File: config.mk
export PLATFORM = asap7
export DESIGN_NAME = fork_recv
export DESIGN_NICKNAME = d
export VERILOG_FILES = /design/src/rtl/fork_recv.sv
export SDC_FILE = /design/constraint.sdc
export NUM_CORES = 1
export LEC_CHECK = 0
export ABC_AREA = 0
export CAP_MARGIN = 20
export CORE_ASPECT_RATIO = 2
export CORE_MARGIN = 1.5
export CORE_UTILIZATION = 60
export CORNER = WC
export CTS_CLUSTER_SIZE = 16
export DETAILED_ROUTE_END_ITERATION = 12
export DONT_BUFFER_PORTS = 1
export PLACE_DENSITY = 0.89
export SLEW_MARGIN = 20
export SYNTH_ARGS = -nofsm -noshare
export SYNTH_HDL_FRONTEND = slang
export SYNTH_SLANG_ARGS = --single-unit
File: constraint.sdc
# times in ps, capacitances in fF
create_clock -name s_axis_aclk -period 2260 [get_ports s_axis_aclk]
set_input_delay 226 -clock s_axis_aclk [delete_from_list [all_inputs] [get_ports s_axis_aclk]]
set_output_delay 226 -clock s_axis_aclk [all_outputs]
set_load 1 [all_outputs]
File: src/rtl/fork_recv.sv
// fork_recv: 4-phase request/acknowledge receiver packing 32-bit halves into 64-bit AXI-Stream beats.
// Optional macro FORK_RECV_TIMEOUT_EN adds a holding register that closes idle frames after TIMEOUT_CYCLES.
module fork_recv #(
  parameter int FIFO_DEPTH     = 4,
  parameter int SYNC_STAGES    = 2,
  parameter int TIMEOUT_CYCLES = 256
) (
  input  logic        s_axis_aclk,
  input  logic        s_axis_aresetn,
  input  logic [31:0] recv_len,
  input  logic        request,
  input  logic [31:0] din,
  output logic        acknowledge,
  input  logic        m_axis_tready,
  output logic [63:0] m_axis_tdata,
  output logic        m_axis_tlast,
  output logic        m_axis_tvalid,
  output logic [31:0] data_cnt,
  output logic [31:0] tlast_cnt,
  output logic        read_hsked,
  output logic        o_rx_done
);

  localparam int AW = $clog2(FIFO_DEPTH);

  typedef logic [AW-1:0] ptr_t;
  typedef logic [AW:0]   cnt_t;
  typedef enum logic [1:0] {IDLE, CAPTURE, WAIT_LOW} state_t;
  typedef struct packed {
    logic        last;
    logic [63:0] data;
  } beat_t;

  if (FIFO_DEPTH < 2 || (FIFO_DEPTH & (FIFO_DEPTH - 1)) != 0 ||
      SYNC_STAGES < 2 || TIMEOUT_CYCLES < 1) begin : g_param_check
    $error("fork_recv: illegal parameter value");
  end

  // request synchronizer
  logic [SYNC_STAGES-1:0] req_sync_q;
  logic                   req_s;

  // NOTE: sequential state uses non-blocking assignments so every flop samples pre-edge values.
  always_ff @(posedge s_axis_aclk or negedge s_axis_aresetn) begin
    if (!s_axis_aresetn) req_sync_q <= '0;
    else                 req_sync_q <= {req_sync_q[SYNC_STAGES-2:0], request};
  end
  assign req_s = req_sync_q[SYNC_STAGES-1];

  // FIFO status shared by the handshake FSM and the output side
  cnt_t count_q;
  ptr_t wr_ptr_q, rd_ptr_q;
  logic fifo_free, pop, push;
  beat_t push_beat, head;

  assign fifo_free = (count_q != cnt_t'(FIFO_DEPTH));

  // handshake FSM
  state_t state_q, state_d;
  logic   ack_d, capture;

  always_ff @(posedge s_axis_aclk or negedge s_axis_aresetn) begin
    if (!s_axis_aresetn) begin
      state_q     <= IDLE;
      acknowledge <= 1'b0;
    end else begin
      state_q     <= state_d;
      acknowledge <= ack_d;
    end
  end

  // NOTE: defaults first so every path assigns every output and no latch is inferred.
  always_comb begin
    state_d = state_q;
    ack_d   = acknowledge;
    unique case (state_q)
      IDLE:     if (req_s && fifo_free) state_d = CAPTURE;
      CAPTURE: begin
        state_d = WAIT_LOW;
        ack_d   = 1'b1;
      end
      WAIT_LOW: if (!req_s) begin
        state_d = IDLE;
        ack_d   = 1'b0;
      end
      default:  state_d = IDLE;
    endcase
  end

  assign capture = (state_q == CAPTURE);

  // word assembly and frame-length tracking
  logic        half_q, cap_lo, cap_hi, len_last, beat_clear;
  logic [31:0] lo_q, beat_cnt_q, len_q, eff_len;
  logic [63:0] word_new;

  assign cap_lo   = capture && !half_q;
  assign cap_hi   = capture &&  half_q;
  assign word_new = {din, lo_q};
  // the first beat of a frame decides with the live recv_len, later beats use the sampled one
  assign eff_len  = (beat_cnt_q == 32'd0) ? recv_len : len_q;
  assign len_last = (eff_len != 32'd0) && (beat_cnt_q == eff_len - 32'd1);

  always_ff @(posedge s_axis_aclk or negedge s_axis_aresetn) begin
    if (!s_axis_aresetn) begin
      half_q     <= 1'b0;
      lo_q       <= '0;
      beat_cnt_q <= '0;
      len_q      <= '0;
    end else begin
      if (capture) half_q <= ~half_q;
      if (cap_lo)  lo_q   <= din;
      if (cap_hi) begin
        if (beat_cnt_q == 32'd0) len_q <= recv_len;
        beat_cnt_q <= len_last ? 32'd0 : beat_cnt_q + 32'd1;
      end else if (beat_clear) begin
        beat_cnt_q <= 32'd0;
      end
    end
  end

`ifdef FORK_RECV_TIMEOUT_EN
  beat_t       hold_q;
  logic        hold_vld_q, tmo_hit, can_push;
  logic [31:0] tmo_q;

  assign tmo_hit    = hold_vld_q && !capture && (tmo_q == 32'(TIMEOUT_CYCLES - 1));
  assign can_push   = fifo_free || pop;
  // a new word arriving flushes the held one; a length tlast or the idle timer flushes it early
  assign push       = hold_vld_q && (cap_hi || hold_q.last || tmo_hit) && can_push;
  assign push_beat  = '{last: hold_q.last || tmo_hit, data: hold_q.data};
  assign beat_clear = push && tmo_hit && !hold_q.last;

  always_ff @(posedge s_axis_aclk or negedge s_axis_aresetn) begin
    if (!s_axis_aresetn) begin
      hold_q     <= '0;
      hold_vld_q <= 1'b0;
      tmo_q      <= '0;
    end else begin
      if (cap_hi) begin
        hold_q     <= '{last: len_last, data: word_new};
        hold_vld_q <= 1'b1;
      end else if (push) begin
        hold_vld_q <= 1'b0;
      end
      if (!hold_vld_q || capture) tmo_q <= '0;
      else if (!tmo_hit)          tmo_q <= tmo_q + 32'd1;
    end
  end
`else
  assign push       = cap_hi;
  assign push_beat  = '{last: len_last, data: word_new};
  assign beat_clear = 1'b0;
`endif

  // output FIFO
  beat_t mem [FIFO_DEPTH];

  // NOTE: storage is left unreset; outputs are gated by tvalid and occupancy lives in reset pointers.
  always_ff @(posedge s_axis_aclk) begin
    if (push) mem[wr_ptr_q] <= push_beat;
  end

  always_ff @(posedge s_axis_aclk or negedge s_axis_aresetn) begin
    if (!s_axis_aresetn) begin
      wr_ptr_q <= '0;
      rd_ptr_q <= '0;
      count_q  <= '0;
    end else begin
      if (push) wr_ptr_q <= wr_ptr_q + ptr_t'(1);
      if (pop)  rd_ptr_q <= rd_ptr_q + ptr_t'(1);
      case ({push, pop})
        2'b10:   count_q <= count_q + cnt_t'(1);
        2'b01:   count_q <= count_q - cnt_t'(1);
        default: ;
      endcase
    end
  end

  assign head          = mem[rd_ptr_q];
  assign m_axis_tvalid = (count_q != '0);
  assign m_axis_tdata  = m_axis_tvalid ? head.data : '0;
  assign m_axis_tlast  = m_axis_tvalid && head.last;
  assign read_hsked    = m_axis_tvalid && m_axis_tready;
  assign pop           = read_hsked;

  // accepted-beat statistics
  always_ff @(posedge s_axis_aclk or negedge s_axis_aresetn) begin
    if (!s_axis_aresetn) begin
      data_cnt  <= '0;
      tlast_cnt <= '0;
      o_rx_done <= 1'b0;
    end else begin
      if (read_hsked)                 data_cnt  <= data_cnt + 32'd1;
      if (read_hsked && m_axis_tlast) tlast_cnt <= tlast_cnt + 32'd1;
      o_rx_done <= read_hsked && m_axis_tlast;
    end
  end

endmodule

==> reports/qor.csv, run 1 <==
stage,metric,value,unit
outcome,status,completed,
hold_path,hold crit path type,in -> async,
power,total design power,0.8873,mW
timing,final hold slack,38.09,ps
timing,Achievable Freq,896.5,MHz
finish,FILL cells,2528,
clocking,CTS Sinks,434,
clocking,CTS max path bufs,3,
floorplan,Die H,36.16,um
critical_path,critical path type,reg -> reg,
drt,DR vias/cell,7.847,
timing,Final Slew Violations,0,
timing,period utilization,0.4936,
grt,grt ovf,0,
flow_run,maxcap violations,0,
drt,remaining antenna violation count after routing,0,
placed_design,DP Area,332.8,um^2
yosys,xor and xnor area share after synthesis,0.06318,
grt,Tot GR Track Use,0.1183,
timing,worst-margin pin slew,300.6,ps
critical_path,"setup slack, reg-to-reg",1145,ps
finish,Final Instance Area,346.9,um^2
drt,vias,21660,
clocking,"Setup Fix Bufs, Post-CTS",0,
yosys,"FF+latch count, synth",434,
timing,RSZ-0062 raised after global routing,false,
clocking,CTS Buf Count,31,
clocking,CTS tree,done,
clocking,H-tree depth,1,
yosys,"Seq/Total Area, Yosys",0.4297,
floorplan,Core Area,544.3,um^2
clocking,Worst-path clk slew,22,ps
yosys,most area-hungry cell type in the Yosys netlist,DFFHQNx1,
yosys,synthesized area,330.0,um^2
power,worst vdd ir,2374,uV
timing,Final Hold Fails,0,
yosys,Ys Warns,1,
floorplan,starting density of the core,0.6062,
yosys,post-synth top area share,0.2298,
yosys,Post-Syn Area per Cell,0.1351,um^2
floorplan,Chip Width,19.58,um
critical_path,Worst R2R End,beat_cnt_q[1],
yosys,"top cells by area, synth","DFFHQNx1, DFFASRHQNx1, NAND2x1, AO21x1, AND2x2",
grt,largest net degree at the start of global routing,175,
clocking,post-cts gate resize count,0,
finish,"most common cell after layout, fill and taps aside",DFFHQNx1,
floorplan,Rows,122,
power,P_leak,3662,nW
timing,endpoints failing setup,0,
yosys,Compound-Gate Fraction of Synth Area,0.2104,
critical_path,r2r worst-path depth,12,
drt,wire per inst,2.614,um
critical_path,worst r2r src,beat_cnt_q[23],
finish,ratio of cells with drive above 1 in the final layout,0.2917,
yosys,asr flop ratio synth,0.4009,
timing,Clock Skew,19.37,ps
finish,"commonest non-fill, non-tap cells in the layout","DFFHQNx1, NAND2x1, INVx1",
grt,first-pass GRT wire length,10.89,mm
timing,worst rel slew slack,0.06057,
drt,DRT Pass-1 Iters,4,
placed_design,HPWL after DPL,5.033,mm
yosys,Mapped Cells,2443,
critical_path,Critical Path Start Type,flip-flop,
critical_path,"Max FO, Critical Path",52,
yosys,unique cell type count in the Yosys netlist,40,
floorplan,IO Count,201,
yosys,Most used DFF post-synth,DFFHQNx1,
critical_path,Crit. End Element,flip-flop,
floorplan,die area,708.2,um^2
clocking,Worst-Skew Late Latency,153,ps
drt,Post-route DRC,0,
critical_path,worst path arrival time,1246,ps
clocking,cts hold-fix bufs,0,
finish,fin nets,2560,
critical_path,WP data required,2391,ps
yosys,largest family of logic cells by synthesized area,simple AND/OR/NAND/NOR gates,
drt,DRT iter0 DRCs,529,
grt,vias in the first global route,20340,
yosys,simple-gate share of the synthesized area,0.2222,
timing,crit path time final,1115,ps
drt,routed wire length,7.214,mm
yosys,adder-cell share of the synthesized area,0,
finish,n_diodes,0,
clocking,CTS Root Cell,BUFx8,
power,PwrDens,2558,mW/mm^2
timing,setup TNS,0,ps
placed_design,routability cong.,0.5946,
placed_design,Port Buffers,0,
finish,Syn-to-layout area delta,5.130,%
-- metrics by stage --
stage | instances | worst slack (ps) | util
detailed placement | 2694 | 1094 | 0.6114
global placement | 2694 | 1103 | 0.6114
floorplan | 2616 | 1406 | -
global route | 2760 | 1123 | 0.6373
CTS | 2751 | 1079 | 0.6336
finish | 2760 | 1145 | 0.6373
-- state kept, by name (all words and copies together) (netlist names) --
signal	count
half_q	1
mem	260
wr_ptr_q	2
state_q	2
len_q	32
lo_q	32
tlast_cnt	32
acknowledge	1
beat_cnt_q	32
data_cnt	32
req_sync_q	2
count_q	3
rd_ptr_q	2
o_rx_done	1
-- routing by layer --
layer	part of all wire	routed length (um)	GRT usage
M7	0	0	0
M6	0	0	0
M5	0.036	261	0.02960
M4	0.11	820	0.03655
M3	0.57	4101	0.2884
M2	0.28	2031	0.2127
-- worst max-delay path by stage --
stage / startpoint / endpoint / slack, ps / cells past startpoint
detailed placement: beat_cnt_q[23] / beat_cnt_q[1] / 1094 / 12
CTS: beat_cnt_q[23] / beat_cnt_q[1] / 1079 / 12
floorplan: recv_len[8] / beat_cnt_q[1] / 1406 / 11
global route: beat_cnt_q[23] / beat_cnt_q[1] / 1123 / 12
global placement: beat_cnt_q[23] / beat_cnt_q[1] / 1103 / 12
finish: beat_cnt_q[23] / beat_cnt_q[1] / 1145 / 12
-- report_power, final --
group          total, mW  switching [mW]  internal (mW)
Combinational      0.406           0.189          0.215
Clock              0.145          0.0647         0.0802
Sequential         0.336          0.0528          0.282
Total              0.887           0.306          0.577
-- synth_stat cells, types with 2 or more instances --
cell	n
OA31x2	3
NOR3x1	3
AOI211x1	3
OR4x1	33
OR3x1	47
OR2x2	21
OAI21x1	19
OA211x2	134
OA21x2	157
AND2x2	184
AND3x1	30
AO21x1	219
AOI21x1	80
AND4x1	24
AOI22x1	9
DFFHQNx1	260
AO31x2	4
AO211x2	5
XNOR2x2	94
OR5x1	35
BUFx3	12
NAND3x1	5
DFFASRHQNx1	174
XOR2x2	36
AOI221x1	2
INVx1	237
AO22x1	10
BUFx2	176
AND5x1	31
NAND2x1	244
NOR2x1	143
-- critical path, cell delays in order, from the launching register on --
cell	delay [ps]
DFFASRHQNx1	137
AND4x1	74
NAND2x1	29
OR4x1	88
BUFx3	95
NAND3x1	83
AO21x2	90
XNOR2x2	73
OR5x1	77
OR5x1	90
OR5x1	70
BUFx2	82
OA211x2	92
-- cells by family (layout without fill, tap and decap cells) --
| group | Yosys count | count (layout) |
|---|---|---|
| xor+xnor | 130 | 130 |
| compound gates | 650 | 650 |
| simple gates | 800 | 800 |
| flops | 434 | 434 |
| other cells | 1 | 174 |
| buf+inv | 428 | 328 |
-- layout make-up --
type / count / area [um^2] / share of cell area
clock buffers: 55 / 11.26 / 0.03245
clock inverters: 2 / 0.8165 / 0.002354
inverters: 238 / 10.44 / 0.03009
multi-input cells: 1580 / 163.6 / 0.4716
flip-flops and latches: 434 / 141.8 / 0.4087
well taps: 244 / 7.115 / 0.02051
tie cells: 174 / 7.611 / 0.02194
repair buffers: 33 / 4.301 / 0.01240
Note: power is estimated with default switching activity, not from simulation.
==> run 2, diff against run 1 <==
--- a/config.mk
+++ b/config.mk
@@ -5,7 +5,7 @@
 export SDC_FILE = /design/constraint.sdc
 export NUM_CORES = 1
 export LEC_CHECK = 0
-export ABC_AREA = 0
+export ABC_AREA = 1
 export CAP_MARGIN = 20
 export CORE_ASPECT_RATIO = 2
 export CORE_MARGIN = 1.5
==> constraint.sdc (replaced) <==
# times in ps, capacitances in fF
create_clock -name s_axis_aclk -period 1073 [get_ports s_axis_aclk]
set_input_delay 107.3 -clock s_axis_aclk [delete_from_list [all_inputs] [get_ports s_axis_aclk]]
set_output_delay 107.3 -clock s_axis_aclk [all_outputs]
set_load 1 [all_outputs]
==> run 2 against run 1 <==
Effect of this change: clock skew rose by 2.0 ps; core utilization rose by 1.4 points; synthesized cell count rose by 10%; final cell count rose by 15%; sequential share of layout area fell by 4.0 points; clock-buffer cell count fell by 5; sequential cell count did not move; total power rose by 110%; area after synthesis rose by 8.4%; global-route usage rose by 0.81 points; first-iteration DRC count rose by 8.7%.
==> reports/qor.csv, run 2 <==
stage,metric,value,unit,change
power,sequential fraction of design power,0.399,,was 0.379
clocking,CTS max path bufs,3,,unchanged
drt,wire per inst,2.602,um,was 2.614 um
power,worst vdd ir,2233,uV,was 2374 uV
timing,RSZ-0062 raised after global routing,false,,unchanged
critical_path,"setup slack, reg-to-reg",27,ps,was 1145 ps
drt,Post-route DRC,0,,unchanged
yosys,asr flop ratio synth,0.4009,,unchanged
drt,DRT Pass-1 Iters,4,,unchanged
critical_path,Worst R2R End,beat_cnt_q[5],,was beat_cnt_q[1]
drt,remaining antenna violation count after routing,0,,unchanged
timing,Clock Skew,21.33,ps,was 19.37 ps
grt,M4 usage,0.02787,,was 0.03655
outcome,status,completed,,unchanged
finish,most flop-heavy register,mem,,unchanged
placed_design,HPWL after DPL,6.039,mm,was 5.033 mm
floorplan,Die H,37.53,um,was 36.16 um
finish,ratio of cells with drive above 1 in the final layout,0.1566,,was 0.2917
clocking,Worst-Skew Late Latency,154,ps,was 153 ps
floorplan,Core Area,590.7,um^2,was 544.3 um^2
grt,grt ovf,0,,unchanged
yosys,top-count cell post-synth,AO21x1,,was DFFHQNx1
yosys,post-synth top area share,0.2120,,was 0.2298
timing,crit path time final,1046,ps,was 1115 ps
yosys,unique cell type count in the Yosys netlist,37,,was 40
finish,Syn-to-layout area delta,7.534,%,was 5.130%
yosys,Most used DFF post-synth,DFFHQNx1,,unchanged
critical_path,critical path type,reg -> reg,,unchanged
grt,vias in the first global route,22800,,was 20340
placed_design,routability cong.,0.6495,,was 0.5946
hold_path,worst hold start,recv_len[20],,
timing,endpoints failing setup,0,,unchanged
yosys,synthesized area,357.6,um^2,was 330.0 um^2
hold_path,hold crit path type,in -> reg,,was in -> async
grt,first-pass GRT wire length,12.28,mm,was 10.89 mm
critical_path,WP data required,1174,ps,was 2391 ps
critical_path,"Max FO, Critical Path",13,,was 52
clocking,CTS Sinks,434,,unchanged
drt,DRT iter0 DRCs,575,,was 529
drt,vias,23860,,was 21660
power,part of the power in combinational logic,0.439,,was 0.457
hold_path,Hold EP,len_q[20],,
finish,Finished Layout Cells,3165,,was 2760
grt,grt M3 use,0.3089,,was 0.2884
drt,DR vias/cell,7.538,,was 7.847
floorplan,Chip Width,20.26,um,was 19.58 um
power,total design power,1.846,mW,was 0.8873 mW
yosys,Ys Warns,1,,unchanged
critical_path,r2r worst-path depth,22,,was 12
finish,"commonest non-fill, non-tap cells in the layout","AO21x1, NOR2x1, DFFHQNx1",,"was DFFHQNx1, NAND2x1, INVx1"
floorplan,die area,760.4,um^2,was 708.2 um^2
finish,fin nets,2960,,was 2560
timing,Achievable Freq,955.7,MHz,was 896.5 MHz
timing,period utilization,0.9751,,was 0.4936
critical_path,Critical Path Start Type,flip-flop,,unchanged
power,Power Internal,1.166,mW,was 0.5774 mW
yosys,"Seq/Total Area, Yosys",0.3964,,was 0.4297
timing,Final Slew Violations,0,,unchanged
clocking,CTS Buf Count,31,,unchanged
yosys,Mapped Cells,2687,,was 2443
power,switching pwr,0.6749,mW,was 0.3063 mW
grt,Tot GR Track Use,0.1264,,was 0.1183
timing,setup TNS,0,ps,unchanged
timing,worst-margin pin slew,245.2,ps,was 300.6 ps
clocking,CTS tree,done,,unchanged
critical_path,Crit. End Element,flip-flop,,unchanged
floorplan,Rows,127,,was 122
finish,"most common cell after layout, fill and taps aside",AO21x1,,was DFFHQNx1
timing,Final Hold Fails,0,,unchanged
critical_path,worst r2r src,beat_cnt_q[10],,was beat_cnt_q[23]
floorplan,starting density of the core,0.6055,,was 0.6062
grt,M2 Use GR,0.2146,,was 0.2127
yosys,Post-Syn Area per Cell,0.1331,um^2,was 0.1351 um^2
finish,n_diodes,0,,unchanged
drt,routed wire length,8.234,mm,was 7.214 mm
floorplan,IO Count,201,,unchanged
clocking,CTS Root Cell,BUFx8,,unchanged
hold_path,hold depth,3,,
timing,worst rel slew slack,0.2339,,was 0.06057
yosys,Synth top cells by count,"AO21x1, NOR2x1, DFFHQNx1",,"was DFFHQNx1, NAND2x1, INVx1"
clocking,Worst-path clk slew,22,ps,about the same
power,P_leak,4208,nW,was 3662 nW
finish,Largest register FFs,260,,unchanged
placed_design,placed cells,2995,,was 2694
clocking,H-tree depth,1,,unchanged
placed_design,Port Buffers,0,,unchanged
power,sw frac,0.3657,,was 0.3452
grt,busiest grt layer,M3,,unchanged
yosys,"top cells by area, synth","DFFHQNx1, DFFASRHQNx1, AO21x1, NOR2x1, XOR2x2",,"was DFFHQNx1, DFFASRHQNx1, NAND2x1, AO21x1, AND2x2"
power,PwrDens,4799,mW/mm^2,was 2558 mW/mm^2
grt,largest net degree at the start of global routing,132,,was 175
power,clock network power share,0.161,,was 0.164
yosys,most area-hungry cell type in the Yosys netlist,DFFHQNx1,,unchanged
yosys,"FF+latch count, synth",434,,unchanged
flow_run,maxcap violations,0,,unchanged
critical_path,worst path arrival time,1148,ps,was 1246 ps
-- run 2: cell types whose count changed after synthesis, moves of 62 or more --
cell     before  now
AO21x1      219  601
NOR2x1      143  438
AND2x2      184   29
OA21x2      157    8
OA211x2     134    1
XNOR2x2      94    8
NAND3x1       5   81
XOR2x2       36  110
OAI21x1      19   88
NAND2x1     244  182
-- run 2: cell type report --
cell class / instances / area (um^2)
Clock inverter: 2 / 0.5249
Timing Repair Buffer: 155 / 15.08
Multi-Input combinational cell: 1854 / 190.6
Clock buffer: 50 / 10.89
Sequential cell: 434 / 141.8
Tap cell: 254 / 7.407
Fill cell: 2582 / 206.1
Inverter: 242 / 10.73
Tie cell: 174 / 7.611
-- run 2: worst max path at each step --
| stage | cells past startpoint | to | slack [ps] | startpoint |
|---|---|---|---|---|
| floorplan | 20 | beat_cnt_q[10] | 257 | beat_cnt_q[20] |
| global placement | 20 | beat_cnt_q[2] | 80 | beat_cnt_q[18] |
| detailed placement | 20 | beat_cnt_q[27] | 24 | beat_cnt_q[12] |
| CTS | 20 | beat_cnt_q[5] | 10 | beat_cnt_q[12] |
| global route | 22 | beat_cnt_q[2] | 0.9 | beat_cnt_q[10] |
| finish | 22 | beat_cnt_q[5] | 27 | beat_cnt_q[10] |
-- run 2: through the flow --
stage | hold slack, ps | setup slack, ps | utilization | area, um^2
3_3_place_gp | 70.68 | 79.89 | 0.6122 | 361.6
4_1_cts | 0.1976 | 10.29 | 0.6450 | 381.0
2_1_floorplan | 67.23 | 257.0 | - | 365.2
3_5_place_dp | 69.85 | 24.34 | 0.6136 | 362.4
5_1_grt | 0.9121 | 0.9306 | 0.6511 | 384.6
6_report | 8.386 | 26.70 | 0.6511 | 384.6
-- run 2: logic make-up (layout without fill, tap and decap cells) --
group / Yosys count / after routing / share of synthesized area
simple gates: 906 / 906 / 0.2575
compound gates: 827 / 827 / 0.2209
flops: 434 / 434 / 0.3964
buf+inv: 398 / 449 / 0.07061
xor+xnor: 121 / 121 / 0.05438
other cells: 1 / 174 / 0.0001223
-- run 2: power by group through the flow --
stage	Sequential, mW	Clock [mW]	Combinational (mW)
after global routing	0.743	0.311	0.849
after CTS	0.737	0.300	0.796
final	0.737	0.298	0.811
after detailed placement	0.747	0	0.772
after global placement	0.741	0	0.756
after floorplan	0.717	0	0.700
-- run 2: per-layer routing --
metal / wire (um) / part of all wire
M7: 10 / 0.0012
M6: 4 / 0.00049
M5: 544 / 0.066
M4: 778 / 0.094
M3: 4715 / 0.57
M2: 2180 / 0.26
-- run 2: worst max-delay path, stage by stage, from the launching register on --
cell and delay [ps]:
DFFASRHQNx1 136, NAND2x1 46, NOR2x1 34, NAND2x2 36
INVx2 20, NAND2x2 35, BUFx3 64, OAI21x1 25
NAND2x1 65, NOR2x2 41, NAND2x2 34, NOR2x2 51
NAND2x2 56, OAI21x1 37, NAND2x1 31, NOR2x1 24
NAND2x1 31, NOR2x2 28, NAND3x2 25, NOR2x2 44
BUFx10 58, BUFx6f 41, AOI21x1 21
-- run 2: timing repair --
| action | 4_1_cts | 5_1_grt |
|---|---|---|
| endpoints found under the hold margin | 288 | 15 |
| hold buffers | 96 | 6 |
| setup buffers | 0 | 8 |
| endpoints found under the setup margin | 0 | 11 |
==> run 3, diff against run 2 <==
--- a/config.mk
+++ b/config.mk
@@ -7,7 +7,6 @@
 export LEC_CHECK = 0
 export ABC_AREA = 1
 export CAP_MARGIN = 20
-export CORE_ASPECT_RATIO = 2
 export CORE_MARGIN = 1.5
 export CORE_UTILIZATION = 60
 export CORNER = WC
==> run 3 against run 2 <==
Effect of this change: clock skew down 2.6 ps; non-clock buffer count down 8; sequential share of layout area up 0.23 points; clock-buffer cell count down 1; via count about the same; core utilization up 0.21 points; global-route usage down 0.92 points; critical path type unchanged; largest power group unchanged.
==> reports/qor.csv, run 3 (same netlist as run 2, synthesis figures left out) <==
stage,metric,value,unit,change
timing,Achievable Freq,1032,MHz,was 955.7 MHz
critical_path,Worst R2R End,beat_cnt_q[3],,was beat_cnt_q[5]
clocking,CTS tree,done,,unchanged
finish,Largest register FFs,260,,unchanged
power,total design power,1.833,mW,was 1.846 mW
drt,routed wire length,7.612,mm,was 8.234 mm
grt,vias in the first global route,21940,,was 22800
drt,DRT iter0 DRCs,578,,was 575
placed_design,Port Buffers,0,,unchanged
floorplan,Core Area,585.2,um^2,was 590.7 um^2
drt,DR vias/cell,7.745,,was 7.538
drt,routed length on M4,1.138,mm,was 778 um
floorplan,IO Count,201,,unchanged
grt,largest net degree at the start of global routing,175,,was 132
clocking,H-tree depth,1,,unchanged
floorplan,Rows,89,,was 127
timing,RSZ-0062 raised after global routing,false,,unchanged
power,P_leak,4219,nW,was 4208 nW
finish,"most common cell after layout, fill and taps aside",AO21x1,,unchanged
clocking,cts hold-fix bufs,87,,was 96
critical_path,r2r worst-path depth,20,,was 22
timing,period utilization,0.9035,,was 0.9751
critical_path,Worst Setup SP,beat_cnt_q[0],,was beat_cnt_q[10]
timing,Clock Skew,18.69,ps,was 21.33 ps
power,switching pwr,0.6646,mW,was 0.6749 mW
drt,vias,23880,,was 23860
critical_path,Critical Path Start Type,flip-flop,,unchanged
timing,worst-margin pin slew,253.3,ps,was 245.2 ps
grt,grt ovf,0,,unchanged
floorplan,Chip Width,27.41,um,was 20.26 um
timing,worst rel slew slack,0.2083,,was 0.2339
critical_path,Crit. End Element,flip-flop,,unchanged
clocking,CTS max path bufs,3,,unchanged
power,sw frac,0.3625,,was 0.3657
power,PwrDens,4796,mW/mm^2,was 4799 mW/mm^2
timing,crit path time final,969.4,ps,was 1046 ps
outcome,status,completed,,unchanged
drt,M2 wire length,2.499,mm,was 2.180 mm
critical_path,critical path type,reg -> reg,,unchanged
finish,ratio of cells with drive above 1 in the final layout,0.1549,,was 0.1566
finish,Reg area,141.8,um^2,unchanged
power,sequential fraction of design power,0.397,,was 0.399
clocking,CTS Sinks,434,,unchanged
drt,M3 Routed Length,3.747,mm,was 4.715 mm
drt,DRT Pass-1 Iters,4,,unchanged
critical_path,worst path arrival time,1081,ps,was 1148 ps
power,part of the power in combinational logic,0.438,,was 0.439
finish,n_diodes,0,,unchanged
clocking,Worst-Skew Late Latency,154,ps,about the same
hold_path,hold crit path type,in -> async,,was in -> reg
finish,FILL cells,2613,,was 2582
timing,endpoints failing setup,0,,unchanged
floorplan,starting density of the core,0.6111,,was 0.6055
flow_run,maxcap violations,0,,unchanged
timing,final hold slack,6.173,ps,was 8.386 ps
timing,setup TNS,0,ps,unchanged
critical_path,"Max FO, Critical Path",32,,was 13
timing,Final Hold Fails,0,,unchanged
timing,Final Slew Violations,0,,unchanged
floorplan,Die H,27.41,um,was 37.53 um
finish,area of the multi-input gates,190.6,um^2,unchanged
grt,first-pass GRT wire length,11.76,mm,was 12.28 mm
finish,"commonest non-fill, non-tap cells in the layout","AO21x1, NOR2x1, DFFHQNx1",,unchanged
placed_design,HPWL after DPL,5.289,mm,was 6.039 mm
critical_path,worst r2r src,beat_cnt_q[0],,was beat_cnt_q[10]
power,clock network power share,0.165,,was 0.161
drt,remaining antenna violation count after routing,0,,unchanged
finish,most flop-heavy register,mem,,unchanged
grt,Tot GR Track Use,0.1173,,was 0.1264
drt,wire per inst,2.469,um,was 2.602 um
drt,Post-route DRC,0,,unchanged
clocking,CTS Root Cell,BUFx8,,unchanged
floorplan,die area,751.5,um^2,was 760.4 um^2
power,Power Internal,1.164,mW,was 1.166 mW
critical_path,WP data required,1184,ps,was 1174 ps
clocking,"Setup Fix Bufs, Post-CTS",0,,unchanged
finish,Syn-to-layout area delta,6.877,%,was 7.534%
finish,fin nets,2952,,was 2960
clocking,Worst-path clk slew,23,ps,was 22 ps
critical_path,CP endpoint,beat_cnt_q[3],,was beat_cnt_q[5]
critical_path,"setup slack, reg-to-reg",104,ps,was 27 ps
placed_design,routability cong.,0.6176,,was 0.6495
clocking,CTS Buf Count,31,,unchanged
power,worst vdd ir,2544,uV,was 2233 uV
run 3: worst max-delay path: stages (launching register included):
cell and delay [ps]:
DFFASRHQNx1 134, NAND2x2 53, NOR2x2 31, NAND2x2 26, NOR2x2 88, NAND3x1 62
NAND2x1 52, NOR2x2 33, NAND2x2 27, NOR2x2 58, NAND2x2 48, NAND2x1 38
INVx1 22, OAI21x1 23, NOR2x1 29, NAND2x2 24, NOR2x2 22, NAND3x2 24
NOR2x2 17, BUFx5 67, AOI21x1 29
run 3: worst min-delay path by stage:
stage | start | slack [ps] | cells past startpoint | end
floorplan | req_sync_q[0] | 67 | 1 | req_sync_q[1]
global placement | req_sync_q[0] | 69 | 1 | req_sync_q[1]
detailed placement | req_sync_q[0] | 69 | 1 | req_sync_q[1]
CTS | din[24] | 0.2 | 2 | mem[1][56]
global route | s_axis_aresetn | 0.3 | 3 | tlast_cnt[31]
finish | s_axis_aresetn | 6 | 3 | tlast_cnt[31]
run 3: per-layer routing:
| metal | up-vias | track usage | share of wire |
|---|---|---|---|
| M7 | - | 0 | 0 |
| M5 | 6 | 0.02111 | 0.029 |
| M1 | 8931 | - | - |
| M3 | 1708 | 0.2402 | 0.49 |
| M2 | 13030 | 0.2641 | 0.33 |
| M6 | 0 | 0.0004882 | 0.00092 |
| M4 | 198 | 0.04598 | 0.15 |
run 3: area by class of cell:
cell class | count | share of cell area
multi-input cells | 1854 | 0.4986
flip-flops and latches | 434 | 0.3709
repair buffers | 147 | 0.03872
clock buffers | 49 | 0.02830
inverters | 242 | 0.02807
tie cells | 174 | 0.01991
well taps | 178 | 0.01358
clock inverters | 5 | 0.001945
run 3: power groups by stage:
| stage | logic [mW] | registers, mW | clock network, mW |
|---|---|---|---|
| 6_report | 0.803 | 0.729 | 0.302 |
| 5_1_grt | 0.844 | 0.736 | 0.315 |
| 4_1_cts | 0.796 | 0.727 | 0.303 |
| 3_5_place_dp | 0.772 | 0.736 | 0 |
| 3_3_place_gp | 0.756 | 0.732 | 0 |
| 2_1_floorplan | 0.700 | 0.717 | 0 |
run 3: metrics by stage:
| stage | worst slack [ps] | std cells | area [um^2] | util |
|---|---|---|---|---|
| 5_1_grt | 81.31 | 3083 | 382.2 | 0.6531 |
| 6_report | 103.6 | 3083 | 382.2 | 0.6531 |
| 3_3_place_gp | 138.3 | 2915 | 359.0 | 0.6134 |
| 2_1_floorplan | 257.0 | 2860 | 365.2 | - |
| 3_5_place_dp | 122.5 | 2923 | 360.3 | 0.6156 |
| 4_1_cts | 115.4 | 3064 | 378.3 | 0.6464 |
